==> config.mk <==
export PLATFORM = asap7
export DESIGN_NAME = io_port_peer_flat
export DESIGN_NICKNAME = d
export VERILOG_FILES = /design/src/rtl/io_port_peer_if.sv /design/src/rtl/io_port_peer.sv /design/src/flat_wrapper.sv
export SDC_FILE = /design/constraint.sdc
export NUM_CORES = 1
export LEC_CHECK = 0
export BUFFER_PORTS_ARGS = -buffer_cell BUFx2_ASAP7_75t_R
export CORE_UTILIZATION = 64
export CORNER = TC
export CTS_CLUSTER_DIAMETER = 15
export DETAILED_ROUTE_END_ITERATION = 10
export GPL_TIMING_DRIVEN = 1
export MAX_ROUTING_LAYER = M5
export PLACE_DENSITY = 0.87
export SYNTH_ARGS = -nofsm -noshare
export SYNTH_HDL_FRONTEND = slang
export SYNTH_SLANG_ARGS = --single-unit
==> constraint.sdc <==
# times in ps, capacitances in fF
create_clock -name clk -period 557 [get_ports clk]
set_input_delay 0 -clock clk [delete_from_list [all_inputs] [get_ports clk]]
set_output_delay 0 -clock clk [all_outputs]
set_load 0.5 [all_outputs]
==> src/rtl/io_port_peer_if.sv <==
// Bundle of the processor four-phase links and the host FIFO ports of io_port_peer.
// The master modport is the environment side; the slave modport is the peer block itself.
interface io_port_peer_if #(
    parameter int WIDTH = 8,
    parameter int DEPTH = 4
);
    localparam int LW = $clog2(DEPTH) + 1;

    logic [WIDTH-1:0] proc_in;
    logic             proc_inDataReady;
    logic             proc_inACK;
    logic [WIDTH-1:0] proc_out;
    logic             proc_outDataReady;
    logic             proc_outACK;
    logic             host_wr_en;
    logic [WIDTH-1:0] host_wr_data;
    logic             host_full;
    logic             host_rd_en;
    logic [WIDTH-1:0] host_rd_data;
    logic             host_empty;
    logic [LW-1:0]    tx_level;
    logic [LW-1:0]    rx_level;
    logic             wr_err;

    modport master (
        input  proc_in, proc_inDataReady, proc_outACK, host_full, host_rd_data,
               host_empty, tx_level, rx_level, wr_err,
        output proc_inACK, proc_out, proc_outDataReady, host_wr_en, host_wr_data,
               host_rd_en
    );

    modport slave (
        output proc_in, proc_inDataReady, proc_outACK, host_full, host_rd_data,
               host_empty, tx_level, rx_level, wr_err,
        input  proc_inACK, proc_out, proc_outDataReady, host_wr_en, host_wr_data,
               host_rd_en
    );
endinterface

==> src/rtl/io_port_peer.sv <==
// Host-to-processor bridge: a TX FIFO drained over a four-phase link into the processor's
// in port, and an RX FIFO filled from the processor's out port, with registered status.
module io_port_peer #(
    parameter int WIDTH = 8,
    parameter int DEPTH = 4
) (
    input logic          clk,
    input logic          reset,
    io_port_peer_if.slave bus
);
    localparam int PW = $clog2(DEPTH);
    localparam int LW = PW + 1;
    localparam logic [LW-1:0] FULL_C = LW'(DEPTH);
    localparam logic [LW-1:0] ZERO_C = LW'(0);
    localparam logic [LW-1:0] ONE_C  = LW'(1);
    localparam logic [PW-1:0] STEP_C = PW'(1);

    typedef enum logic [1:0] {T_IDLE = 2'd0, T_REQ = 2'd1, T_REL = 2'd2} tx_state_t;
    typedef enum logic       {R_IDLE = 1'b0, R_ACK = 1'b1} rx_state_t;

    logic [WIDTH-1:0] tx_mem_r [DEPTH];
    logic [WIDTH-1:0] rx_mem_r [DEPTH];
    logic [PW-1:0]    tx_wptr_r, tx_rptr_r, rx_wptr_r, rx_rptr_r;
    logic [LW-1:0]    tx_count_r, rx_count_r;
    tx_state_t        tx_state_r, tx_state_nxt_s;
    rx_state_t        rx_state_r, rx_state_nxt_s;
    logic [WIDTH-1:0] proc_in_r, proc_in_nxt_s;
    logic             in_rdy_r, in_rdy_nxt_s;
    logic             out_ack_r, out_ack_nxt_s;
    logic             wr_err_r;
    logic             tx_full_s, rx_full_s, rx_empty_s;
    logic             tx_push_s, tx_pop_s, rx_push_s, rx_pop_s;

    assign tx_full_s  = (tx_count_r == FULL_C);
    assign rx_full_s  = (rx_count_r == FULL_C);
    assign rx_empty_s = (rx_count_r == ZERO_C);
    // A write while full is dropped even if the TX FSM pops in the same cycle.
    assign tx_push_s  = bus.host_wr_en & ~tx_full_s;
    assign rx_pop_s   = bus.host_rd_en & ~rx_empty_s;

    // TX link next state: load head, wait for ACK, then wait for ACK release.
    always_comb begin
        tx_state_nxt_s = tx_state_r;
        proc_in_nxt_s  = proc_in_r;
        in_rdy_nxt_s   = in_rdy_r;
        tx_pop_s       = 1'b0;
        case (tx_state_r)
            T_IDLE: begin
                if ((tx_count_r != ZERO_C) && !bus.proc_inACK) begin
                    proc_in_nxt_s  = tx_mem_r[tx_rptr_r];
                    in_rdy_nxt_s   = 1'b1;
                    tx_state_nxt_s = T_REQ;
                end else begin
                    tx_state_nxt_s = T_IDLE;
                end
            end
            T_REQ: begin
                if (bus.proc_inACK) begin
                    tx_pop_s       = 1'b1;
                    in_rdy_nxt_s   = 1'b0;
                    tx_state_nxt_s = T_REL;
                end else begin
                    tx_state_nxt_s = T_REQ;
                end
            end
            T_REL: begin
                if (!bus.proc_inACK) begin
                    tx_state_nxt_s = T_IDLE;
                end else begin
                    tx_state_nxt_s = T_REL;
                end
            end
            default: begin
                tx_state_nxt_s = T_IDLE;
                in_rdy_nxt_s   = 1'b0;
            end
        endcase
    end

    // RX link next state: capture one byte per handshake, backpressure while full.
    always_comb begin
        rx_state_nxt_s = rx_state_r;
        out_ack_nxt_s  = out_ack_r;
        rx_push_s      = 1'b0;
        case (rx_state_r)
            R_IDLE: begin
                if (bus.proc_outDataReady && !rx_full_s) begin
                    rx_push_s      = 1'b1;
                    out_ack_nxt_s  = 1'b1;
                    rx_state_nxt_s = R_ACK;
                end else begin
                    rx_state_nxt_s = R_IDLE;
                end
            end
            R_ACK: begin
                if (!bus.proc_outDataReady) begin
                    out_ack_nxt_s  = 1'b0;
                    rx_state_nxt_s = R_IDLE;
                end else begin
                    rx_state_nxt_s = R_ACK;
                end
            end
            default: begin
                rx_state_nxt_s = R_IDLE;
                out_ack_nxt_s  = 1'b0;
            end
        endcase
    end

    // FSM state and registered link outputs.
    always_ff @(posedge clk or negedge reset) begin
        if (!reset) begin
            tx_state_r <= T_IDLE;
            rx_state_r <= R_IDLE;
            proc_in_r  <= {WIDTH{1'b0}};
            in_rdy_r   <= 1'b0;
            out_ack_r  <= 1'b0;
            wr_err_r   <= 1'b0;
        end else begin
            tx_state_r <= tx_state_nxt_s;
            rx_state_r <= rx_state_nxt_s;
            proc_in_r  <= proc_in_nxt_s;
            in_rdy_r   <= in_rdy_nxt_s;
            out_ack_r  <= out_ack_nxt_s;
            wr_err_r   <= wr_err_r | (bus.host_wr_en & tx_full_s);
        end
    end

    // FIFO pointers and occupancy counts; pointers wrap naturally at DEPTH.
    always_ff @(posedge clk or negedge reset) begin
        if (!reset) begin
            tx_wptr_r  <= {PW{1'b0}};
            tx_rptr_r  <= {PW{1'b0}};
            tx_count_r <= ZERO_C;
            rx_wptr_r  <= {PW{1'b0}};
            rx_rptr_r  <= {PW{1'b0}};
            rx_count_r <= ZERO_C;
        end else begin
            if (tx_push_s) tx_wptr_r <= tx_wptr_r + STEP_C;
            if (tx_pop_s)  tx_rptr_r <= tx_rptr_r + STEP_C;
            if (rx_push_s) rx_wptr_r <= rx_wptr_r + STEP_C;
            if (rx_pop_s)  rx_rptr_r <= rx_rptr_r + STEP_C;
            case ({tx_push_s, tx_pop_s})
                2'b10:   tx_count_r <= tx_count_r + ONE_C;
                2'b01:   tx_count_r <= tx_count_r - ONE_C;
                default: tx_count_r <= tx_count_r;
            endcase
            case ({rx_push_s, rx_pop_s})
                2'b10:   rx_count_r <= rx_count_r + ONE_C;
                2'b01:   rx_count_r <= rx_count_r - ONE_C;
                default: rx_count_r <= rx_count_r;
            endcase
        end
    end

    // FIFO storage; contents are only observed through valid counts, so no reset.
    always_ff @(posedge clk) begin
        if (tx_push_s) tx_mem_r[tx_wptr_r] <= bus.host_wr_data;
        if (rx_push_s) rx_mem_r[rx_wptr_r] <= bus.proc_out;
    end

    assign bus.proc_in          = proc_in_r;
    assign bus.proc_inDataReady = in_rdy_r;
    assign bus.proc_outACK      = out_ack_r;
    assign bus.wr_err           = wr_err_r;
    assign bus.host_full        = tx_full_s;
    assign bus.host_empty       = rx_empty_s;
    assign bus.tx_level         = tx_count_r;
    assign bus.rx_level         = rx_count_r;
    assign bus.host_rd_data     = rx_mem_r[rx_rptr_r];
endmodule

==> src/flat_wrapper.sv <==
// flat-port wrapper written by rule: the top's interface ports become plain ports
module io_port_peer_flat 
#(
    parameter int WIDTH = 8,
    parameter int DEPTH = 4
)
  (clk, reset, bus_proc_in, bus_proc_inDataReady, bus_proc_outACK, bus_host_full, bus_host_rd_data, bus_host_empty, bus_tx_level, bus_rx_level, bus_wr_err, bus_proc_inACK, bus_proc_out, bus_proc_outDataReady, bus_host_wr_en, bus_host_wr_data, bus_host_rd_en);
  io_port_peer_if #(.WIDTH(WIDTH), .DEPTH(DEPTH)) bus_i ();
  input logic clk;
  input logic reset;
  output wire logic [$bits(bus_i.proc_in)-1:0] bus_proc_in;
  output wire logic [$bits(bus_i.proc_inDataReady)-1:0] bus_proc_inDataReady;
  output wire logic [$bits(bus_i.proc_outACK)-1:0] bus_proc_outACK;
  output wire logic [$bits(bus_i.host_full)-1:0] bus_host_full;
  output wire logic [$bits(bus_i.host_rd_data)-1:0] bus_host_rd_data;
  output wire logic [$bits(bus_i.host_empty)-1:0] bus_host_empty;
  output wire logic [$bits(bus_i.tx_level)-1:0] bus_tx_level;
  output wire logic [$bits(bus_i.rx_level)-1:0] bus_rx_level;
  output wire logic [$bits(bus_i.wr_err)-1:0] bus_wr_err;
  input wire logic [$bits(bus_i.proc_inACK)-1:0] bus_proc_inACK;
  input wire logic [$bits(bus_i.proc_out)-1:0] bus_proc_out;
  input wire logic [$bits(bus_i.proc_outDataReady)-1:0] bus_proc_outDataReady;
  input wire logic [$bits(bus_i.host_wr_en)-1:0] bus_host_wr_en;
  input wire logic [$bits(bus_i.host_wr_data)-1:0] bus_host_wr_data;
  input wire logic [$bits(bus_i.host_rd_en)-1:0] bus_host_rd_en;
  assign bus_proc_in = bus_i.proc_in;
  assign bus_proc_inDataReady = bus_i.proc_inDataReady;
  assign bus_proc_outACK = bus_i.proc_outACK;
  assign bus_host_full = bus_i.host_full;
  assign bus_host_rd_data = bus_i.host_rd_data;
  assign bus_host_empty = bus_i.host_empty;
  assign bus_tx_level = bus_i.tx_level;
  assign bus_rx_level = bus_i.rx_level;
  assign bus_wr_err = bus_i.wr_err;
  assign bus_i.proc_inACK = bus_proc_inACK;
  assign bus_i.proc_out = bus_proc_out;
  assign bus_i.proc_outDataReady = bus_proc_outDataReady;
  assign bus_i.host_wr_en = bus_host_wr_en;
  assign bus_i.host_wr_data = bus_host_wr_data;
  assign bus_i.host_rd_en = bus_host_rd_en;
  io_port_peer #(.WIDTH(WIDTH), .DEPTH(DEPTH)) u_core (.clk(clk), .reset(reset), .bus(bus_i));
endmodule
==> metrics.txt, run 1 <==
status=finished clean; final hold viol count=0; synthesized instance count=495; Layout Utilization=79.67%; Synth Area per Inst=between 0.1 and 0.15 um2; Max Cap Viol=0; Die ar.=145.4 um2; DR WL/cell=1.575 um; hold_buf cts=89; pin count of the biggest net entering global routing=35; crit path max fanout=34; share of cells above drive strength 1=between 30% and 40%; FF+latch count, synth=92; drc violations=0; final worst path period share=between 50% and 60%; setup TNS=0 ps; Final Hold Slack=5.026 ps; RSZ-0062 raised after global routing=false; WP data arrival=around 360 ps; CP required=610 ps; register area share after synthesis=45.23%; GP Congestion=0.5516; total CTS buffers=9; Layout area overhead=19.50%; vias in the first global route=4452; Worst Reg2Reg Path Length in Cells=4; cell area after synthesis=64.74 um2; Slew @ Worst Pin=about 270 ps; Comb pwr share=44.2%; pwr/cell area=between 10000 and 15000 nW/um2; CTS resizes=0; Post-CTS Setup Bufs=0; first-pass GRT wire length=1.949 mm; setup ws final=254.7 ps; Min-Delay Path Class=input port to flop; CTS Buffer Depth=2; Post-Route WL=1.137 mm; commonest non-fill, non-tap cell in the layout=BUFx2; commonest non-fill, non-tap cells in the layout=BUFx2, INVx1, DFFHQNx1; Antenna Nets Post-Route=0; switching power=352.5 uW; worst-skew pair later-pin latency=69 ps; Synth area leaders=DFFHQNx1, DFFASRHQNx1, AO21x1, NAND2x1, OA211x2; minimum clock period=302.3 ps; CP Class=flop to flop; Cell Area, Placed=68.73 um2; top cell type's share of synthesized area=28.83%; Rel. slew slack=15.17%; CTS tree=built; Net Sw Frac=about a third; Clock Pin Slew Worst Setup and Hold Paths=44 ps; Total GRT Usage=12.72%; detailed placement HPWL=765.6 um; fmax=around 3300 MHz; fin nets=roughly 670; CP endpoint kind=flop; vias per cell=6.464; fin. max-slew vios=0; Syn. warnings=1; leading area contributor after synthesis=DFFHQNx1; Flop pwr share=43.1%; Peak VDD IR=0.005116 V; Worst Hold Path Cells=4; row cnt=36; Die Ht=12.06 um; clock skew=7.553 ps; clk sinks=92; initial core utilization=roughly 67%; clock network fraction of design power=12.7%; Ant. Diodes=0; grt ovf=0; Int Power=just under 700 uW; core area=97.10 um2; Setup crit start kind=flop; H-tree depth=3; DR vias=4667; Pleak=59.17 nW; DRT Pass-1 Iters=4; Top Ports=49; Setup Slack @ Placement=262.4 ps; setup violators final=0; die width=between 10 and 15 um; Port Buffers=48; Final Cell Area=77.36 um2; Yosys cell types=32; root buffer selected by CTS=BUFx2; DR iter-0 viols=122
-- flip-flops by register name (all words and copies together) (netlist names) --
signal,flops
u_core.rx_wptr_r,2
u_core.bus.rx_level,3
u_core.rx_state_r,1
u_core.bus.proc_in,8
u_core.bus.proc_inDataReady,1
u_core.rx_rptr_r,2
u_core.rx_mem_r,32
u_core.bus.tx_level,3
u_core.tx_wptr_r,2
u_core.tx_rptr_r,2
u_core.bus.wr_err,1
u_core.tx_state_r,2
u_core.bus.proc_outACK,1
u_core.tx_mem_r,32
-- cell type report --
| type | count | area [um2] |
|---|---|---|
| repair buffers | 139 | 10.15 |
| fillers | 441 | 19.74 |
| tie cells | 28 | 1.225 |
| well taps | 72 | 2.100 |
| multi-input cells | 297 | 29.12 |
| clock buffers | 13 | 1.808 |
| clock inverters | 3 | 0.2624 |
| inverters | 78 | 3.426 |
| flip-flops and latches | 92 | 29.28 |
-- synthesized netlist by cell type --
library cell  instances
AO32x1                3
OR3x1                15
AO211x2               1
NAND2x2               6
BUFx4f                1
TIEHIx1               1
INVx2                 1
AND4x1                1
AND2x2                7
INVx1                77
NAND2x1              49
AO21x1               62
OAI21x1               2
DFFASRHQNx1          28
NAND3x1               1
AND2x4                1
NOR2x1               18
OA21x2               28
XOR2x2                1
BUFx3                 6
AOI21x1               2
AND3x1               44
XNOR2x2               8
OR4x2                 1
OA211x2              36
OR2x2                 1
BUFx12f               1
DFFHQNx1             64
OR4x1                 1
BUFx2                11
BUFx6f                8
AO21x2                9
-- per-layer routing --
layer	GRT usage [%]	vias up	wire [um]
M5	2.020	0	21
M2	21.78	2492	441
M4	2.579	29	84
M6	-	0	0
M1	-	1906	-
M3	20.92	240	590
M7	-	-	0
-- per-stage QoR --
step	total power, mW	std cells
2_1_floorplan	0.8313	522
3_5_place_dp	0.8849	616
4_1_cts	1.042	721
3_3_place_gp	0.8748	616
6_report	1.044	722
5_1_grt	1.082	722
-- power groups by stage --
stage	clock network (mW)	registers [mW]	logic [mW]
after CTS	0.133	0.450	0.459
after detailed placement	0	0.459	0.426
after global routing	0.139	0.457	0.486
after floorplan	0	0.427	0.404
after global placement	0	0.457	0.418
final	0.133	0.450	0.461
-- critical path, cell delays in order (launching register included) --
cell and delay, ps:
DFFASRHQNx1 166, NAND2x1 44, OA211x2 34, OR3x1 18, OA21x2 21
-- worst paths after layout --
path / startpoint / to / slack (ps)
min: bus_host_wr_en / u_core.tx_wptr_r[1] / 5
min reg2reg: u_core.tx_mem_r[2][5] / u_core.tx_mem_r[2][5] / 54
max: u_core.tx_rptr_r[0] / u_core.bus.proc_in[4] / 255
max reg2reg: u_core.tx_rptr_r[0] / u_core.bus.proc_in[4] / 255
max in group asynchronous: reset / u_core.tx_rptr_r[0] / 517
min in group asynchronous: reset / u_core.tx_state_r[0] / 6
-- cell families after synthesis --
kind of cell,share of synthesized area (%)
XOR/XNOR,2.230
buffers and inverters,9.730
other,0.06757
AO/OA/AOI/OAI,22.32
AND/OR/NAND/NOR,20.43
flip-flops,45.23
Note: power is estimated with default switching activity, not from simulation.
==> run 2: changes to the inputs <==
--- a/config.mk
+++ b/config.mk
@@ -6,13 +6,13 @@
 export NUM_CORES = 1
 export LEC_CHECK = 0
 export BUFFER_PORTS_ARGS = -buffer_cell BUFx2_ASAP7_75t_R
-export CORE_UTILIZATION = 64
+export CORE_UTILIZATION = 59
 export CORNER = TC
 export CTS_CLUSTER_DIAMETER = 15
 export DETAILED_ROUTE_END_ITERATION = 10
 export GPL_TIMING_DRIVEN = 1
 export MAX_ROUTING_LAYER = M5
-export PLACE_DENSITY = 0.87
+export PLACE_DENSITY = 0.81
 export SYNTH_ARGS = -nofsm -noshare
 export SYNTH_HDL_FRONTEND = slang
 export SYNTH_SLANG_ARGS = --single-unit
==> constraint.sdc (replaced) <==
# times in ps, capacitances in fF
create_clock -name clk -period 290 [get_ports clk]
set_input_delay 0 -clock clk [delete_from_list [all_inputs] [get_ports clk]]
set_output_delay 0 -clock clk [all_outputs]
set_load 0.5 [all_outputs]
==> run 2 against run 1 <==
Effect of this change: non-clock buffer count increased by 8; core utilization is 7.2 points lower; sequential power is 82% higher; clock power is 42% higher; clock skew decreased by 0.41 ps; first-iteration DRC count is 8.2% higher; hold slack better by 0.73 ps; largest power group unchanged.
==> metrics.txt, run 2 (synthesis results as in run 1) <==
Pleak=between 50 and 60 nW; setup violators final=0; RSZ-0062 raised after global routing=false; Layout area overhead=19.73%; Worst Reg2Reg Path Length in Cells=6; drc violations=0; slowest CP cell=DFFASRHQNx1; Clock Pin Slew Worst Setup and Hold Paths=42 ps; Crit path max-delay family=buffers and inverters; die width=12.47 um; total CTS buffers=9; Slew @ Worst Pin=146.0 ps; Die Ht=between 10 and 15 um; CP Class=flop to primary output; row cnt=38; fin. max-slew vios=0; minimum clock period=between 200 and 300 ps; detailed placement HPWL=~780 um; Peak VDD IR=0.01282 V; WP data arrival=276 ps; Max stage delay on crit path=62 ps; Rel. slew slack=54.37%; DR WL/cell=1.542 um; clock skew=7.143 ps; Fill cells=543; status=finished clean; Final Hold Slack=between 5 and 6 ps; crit path max fanout=34; fmax=around 3600 MHz; r2r setup slk=between 30 and 40 ps; CP required=just under 300 ps; DR vias=roughly 4600; Buf+Inv Stages, Crit Path=2; Total GRT Usage=12.21%; DRT Pass-1 Iters=4; Ant. Diodes=0; vias per cell=6.330; core area=106.9 um2; Crit Reg-Reg Endpoint=u_core.rx_mem_r[0][6]; DR iter-0 viols=132; Max Cap Viol=0; pwr/cell area=25150 nW/um2; worst-skew pair later-pin latency=70 ps; fin nets=675; first-pass GRT wire length=1.919 mm; CP endpoint kind=primary output; critical path, cell by cell=BUFx5 > NAND2x1 > OA211x2 > AO21x1 > BUFx2; setup TNS=0 ps; pin count of the biggest net entering global routing=35; final hold viol count=0; share of cells above drive strength 1=39.97%; clk sinks=92; vias in the first global route=4497; Port Buffers=48; commonest non-fill, non-tap cell in the layout=BUFx2; Die ar.=155.6 um2; CTS Buffer Depth=2; GP Congestion=approximately 0.56; Antenna Nets Post-Route=0; root buffer selected by CTS=BUFx2; grt ovf=0; commonest non-fill, non-tap cells in the layout=BUFx2, INVx1, DFFHQNx1; initial core utilization=60.54%; Setup crit start kind=flop; final worst path period share=95.13%; Min-Delay Path Class=input port to asynchronous set/reset pin; Top Ports=49; CTS tree=built; H-tree depth=3; Post-Route WL=1.132 mm; RR Startpoint=u_core.bus.rx_level[1]
[run 2: cell types whose count changed in the layout (fill, tap and decap cells not counted)]
cell    change
INVx3       +2
BUFx2       +1
BUFx3       +7
INVx6       -1
INVx1       -1
BUFx4f      +1
BUFx5       +1
BUFx24      -2
[run 2: area by class of cell]
cell class / count / area [um2] / share of cell area [%]
Clock buffer: 13 / 1.123 / 1.448
Tie cell: 28 / 1.225 / 1.580
Multi-Input combinational cell: 297 / 29.12 / 37.57
Clock inverter: 3 / 0.2479 / 0.3198
Sequential cell: 92 / 29.28 / 37.77
Tap cell: 76 / 2.216 / 2.859
Inverter: 78 / 3.426 / 4.421
Timing Repair Buffer: 147 / 10.88 / 14.03
[run 2: routing by layer]
layer  vias to the layer above  GRT usage (%)  routed length [um]
M1                        1922              -                   -
M2                        2435          20.40                 427
M3                         250          19.90                 569
M4                          39          2.382                  99
M5                           0          2.897                  36
M6                           0              -                   0
M7                           -              -                   0
[run 2: metrics by stage]
stage / instances / util [%] / power (mW) / instance area (um2) / worst slack (ps)
5_1_grt: 734 / 72.48 / 2.022 / 77.51 / 0.9582
6_report: 734 / 72.48 / 1.949 / 77.51 / 14.12
3_5_place_dp: 628 / 65.04 / 1.713 / 69.55 / 38.48
2_1_floorplan: 522 / - / 1.597 / 65.92 / 54.62
4_1_cts: 731 / 72.25 / 1.948 / 77.26 / 0.1948
3_3_place_gp: 628 / 65.04 / 1.699 / 69.55 / 43.42
[run 2: worst register-to-register path: cells and delay by family (launching register included)]
kind,cells,stage delay [ps]
and+or+nand+nor,2,50
buffers and inverters,2,50
AOI/OAI and AO/OA,2,71
DFF,1,78
[run 2: report_power, final]
part / total [mW] / switching [mW] / internal [mW]
Combinational: 0.939 / 0.417 / 0.522
Clock: 0.189 / 0.126 / 0.0637
Sequential: 0.821 / 0.128 / 0.693
Total: 1.95 / 0.671 / 1.28
[run 2: repair_timing]
item,CTS,global route
hold buffers,87,3
setup endpoints to repair,0,8
setup buffers,0,0
endpoints found under the hold margin,116,3
gates resized for setup,0,3
[run 2: worst max path at each step]
stage / startpoint / to / slack [ps] / depth (start not counted)
2_1_floorplan: u_core.bus.rx_level[0] / u_core.rx_mem_r[1][0] / 55 / 6
3_3_place_gp: u_core.rx_state_r / u_core.rx_mem_r[1][5] / 43 / 4
3_5_place_dp: u_core.rx_state_r / u_core.rx_mem_r[1][2] / 38 / 4
4_1_cts: u_core.rx_rptr_r[0] / bus_host_rd_data[5] / 0.2 / 5
5_1_grt: u_core.rx_rptr_r[0] / bus_host_rd_data[5] / 1 / 5
6_report: u_core.rx_rptr_r[0] / bus_host_rd_data[6] / 14 / 5
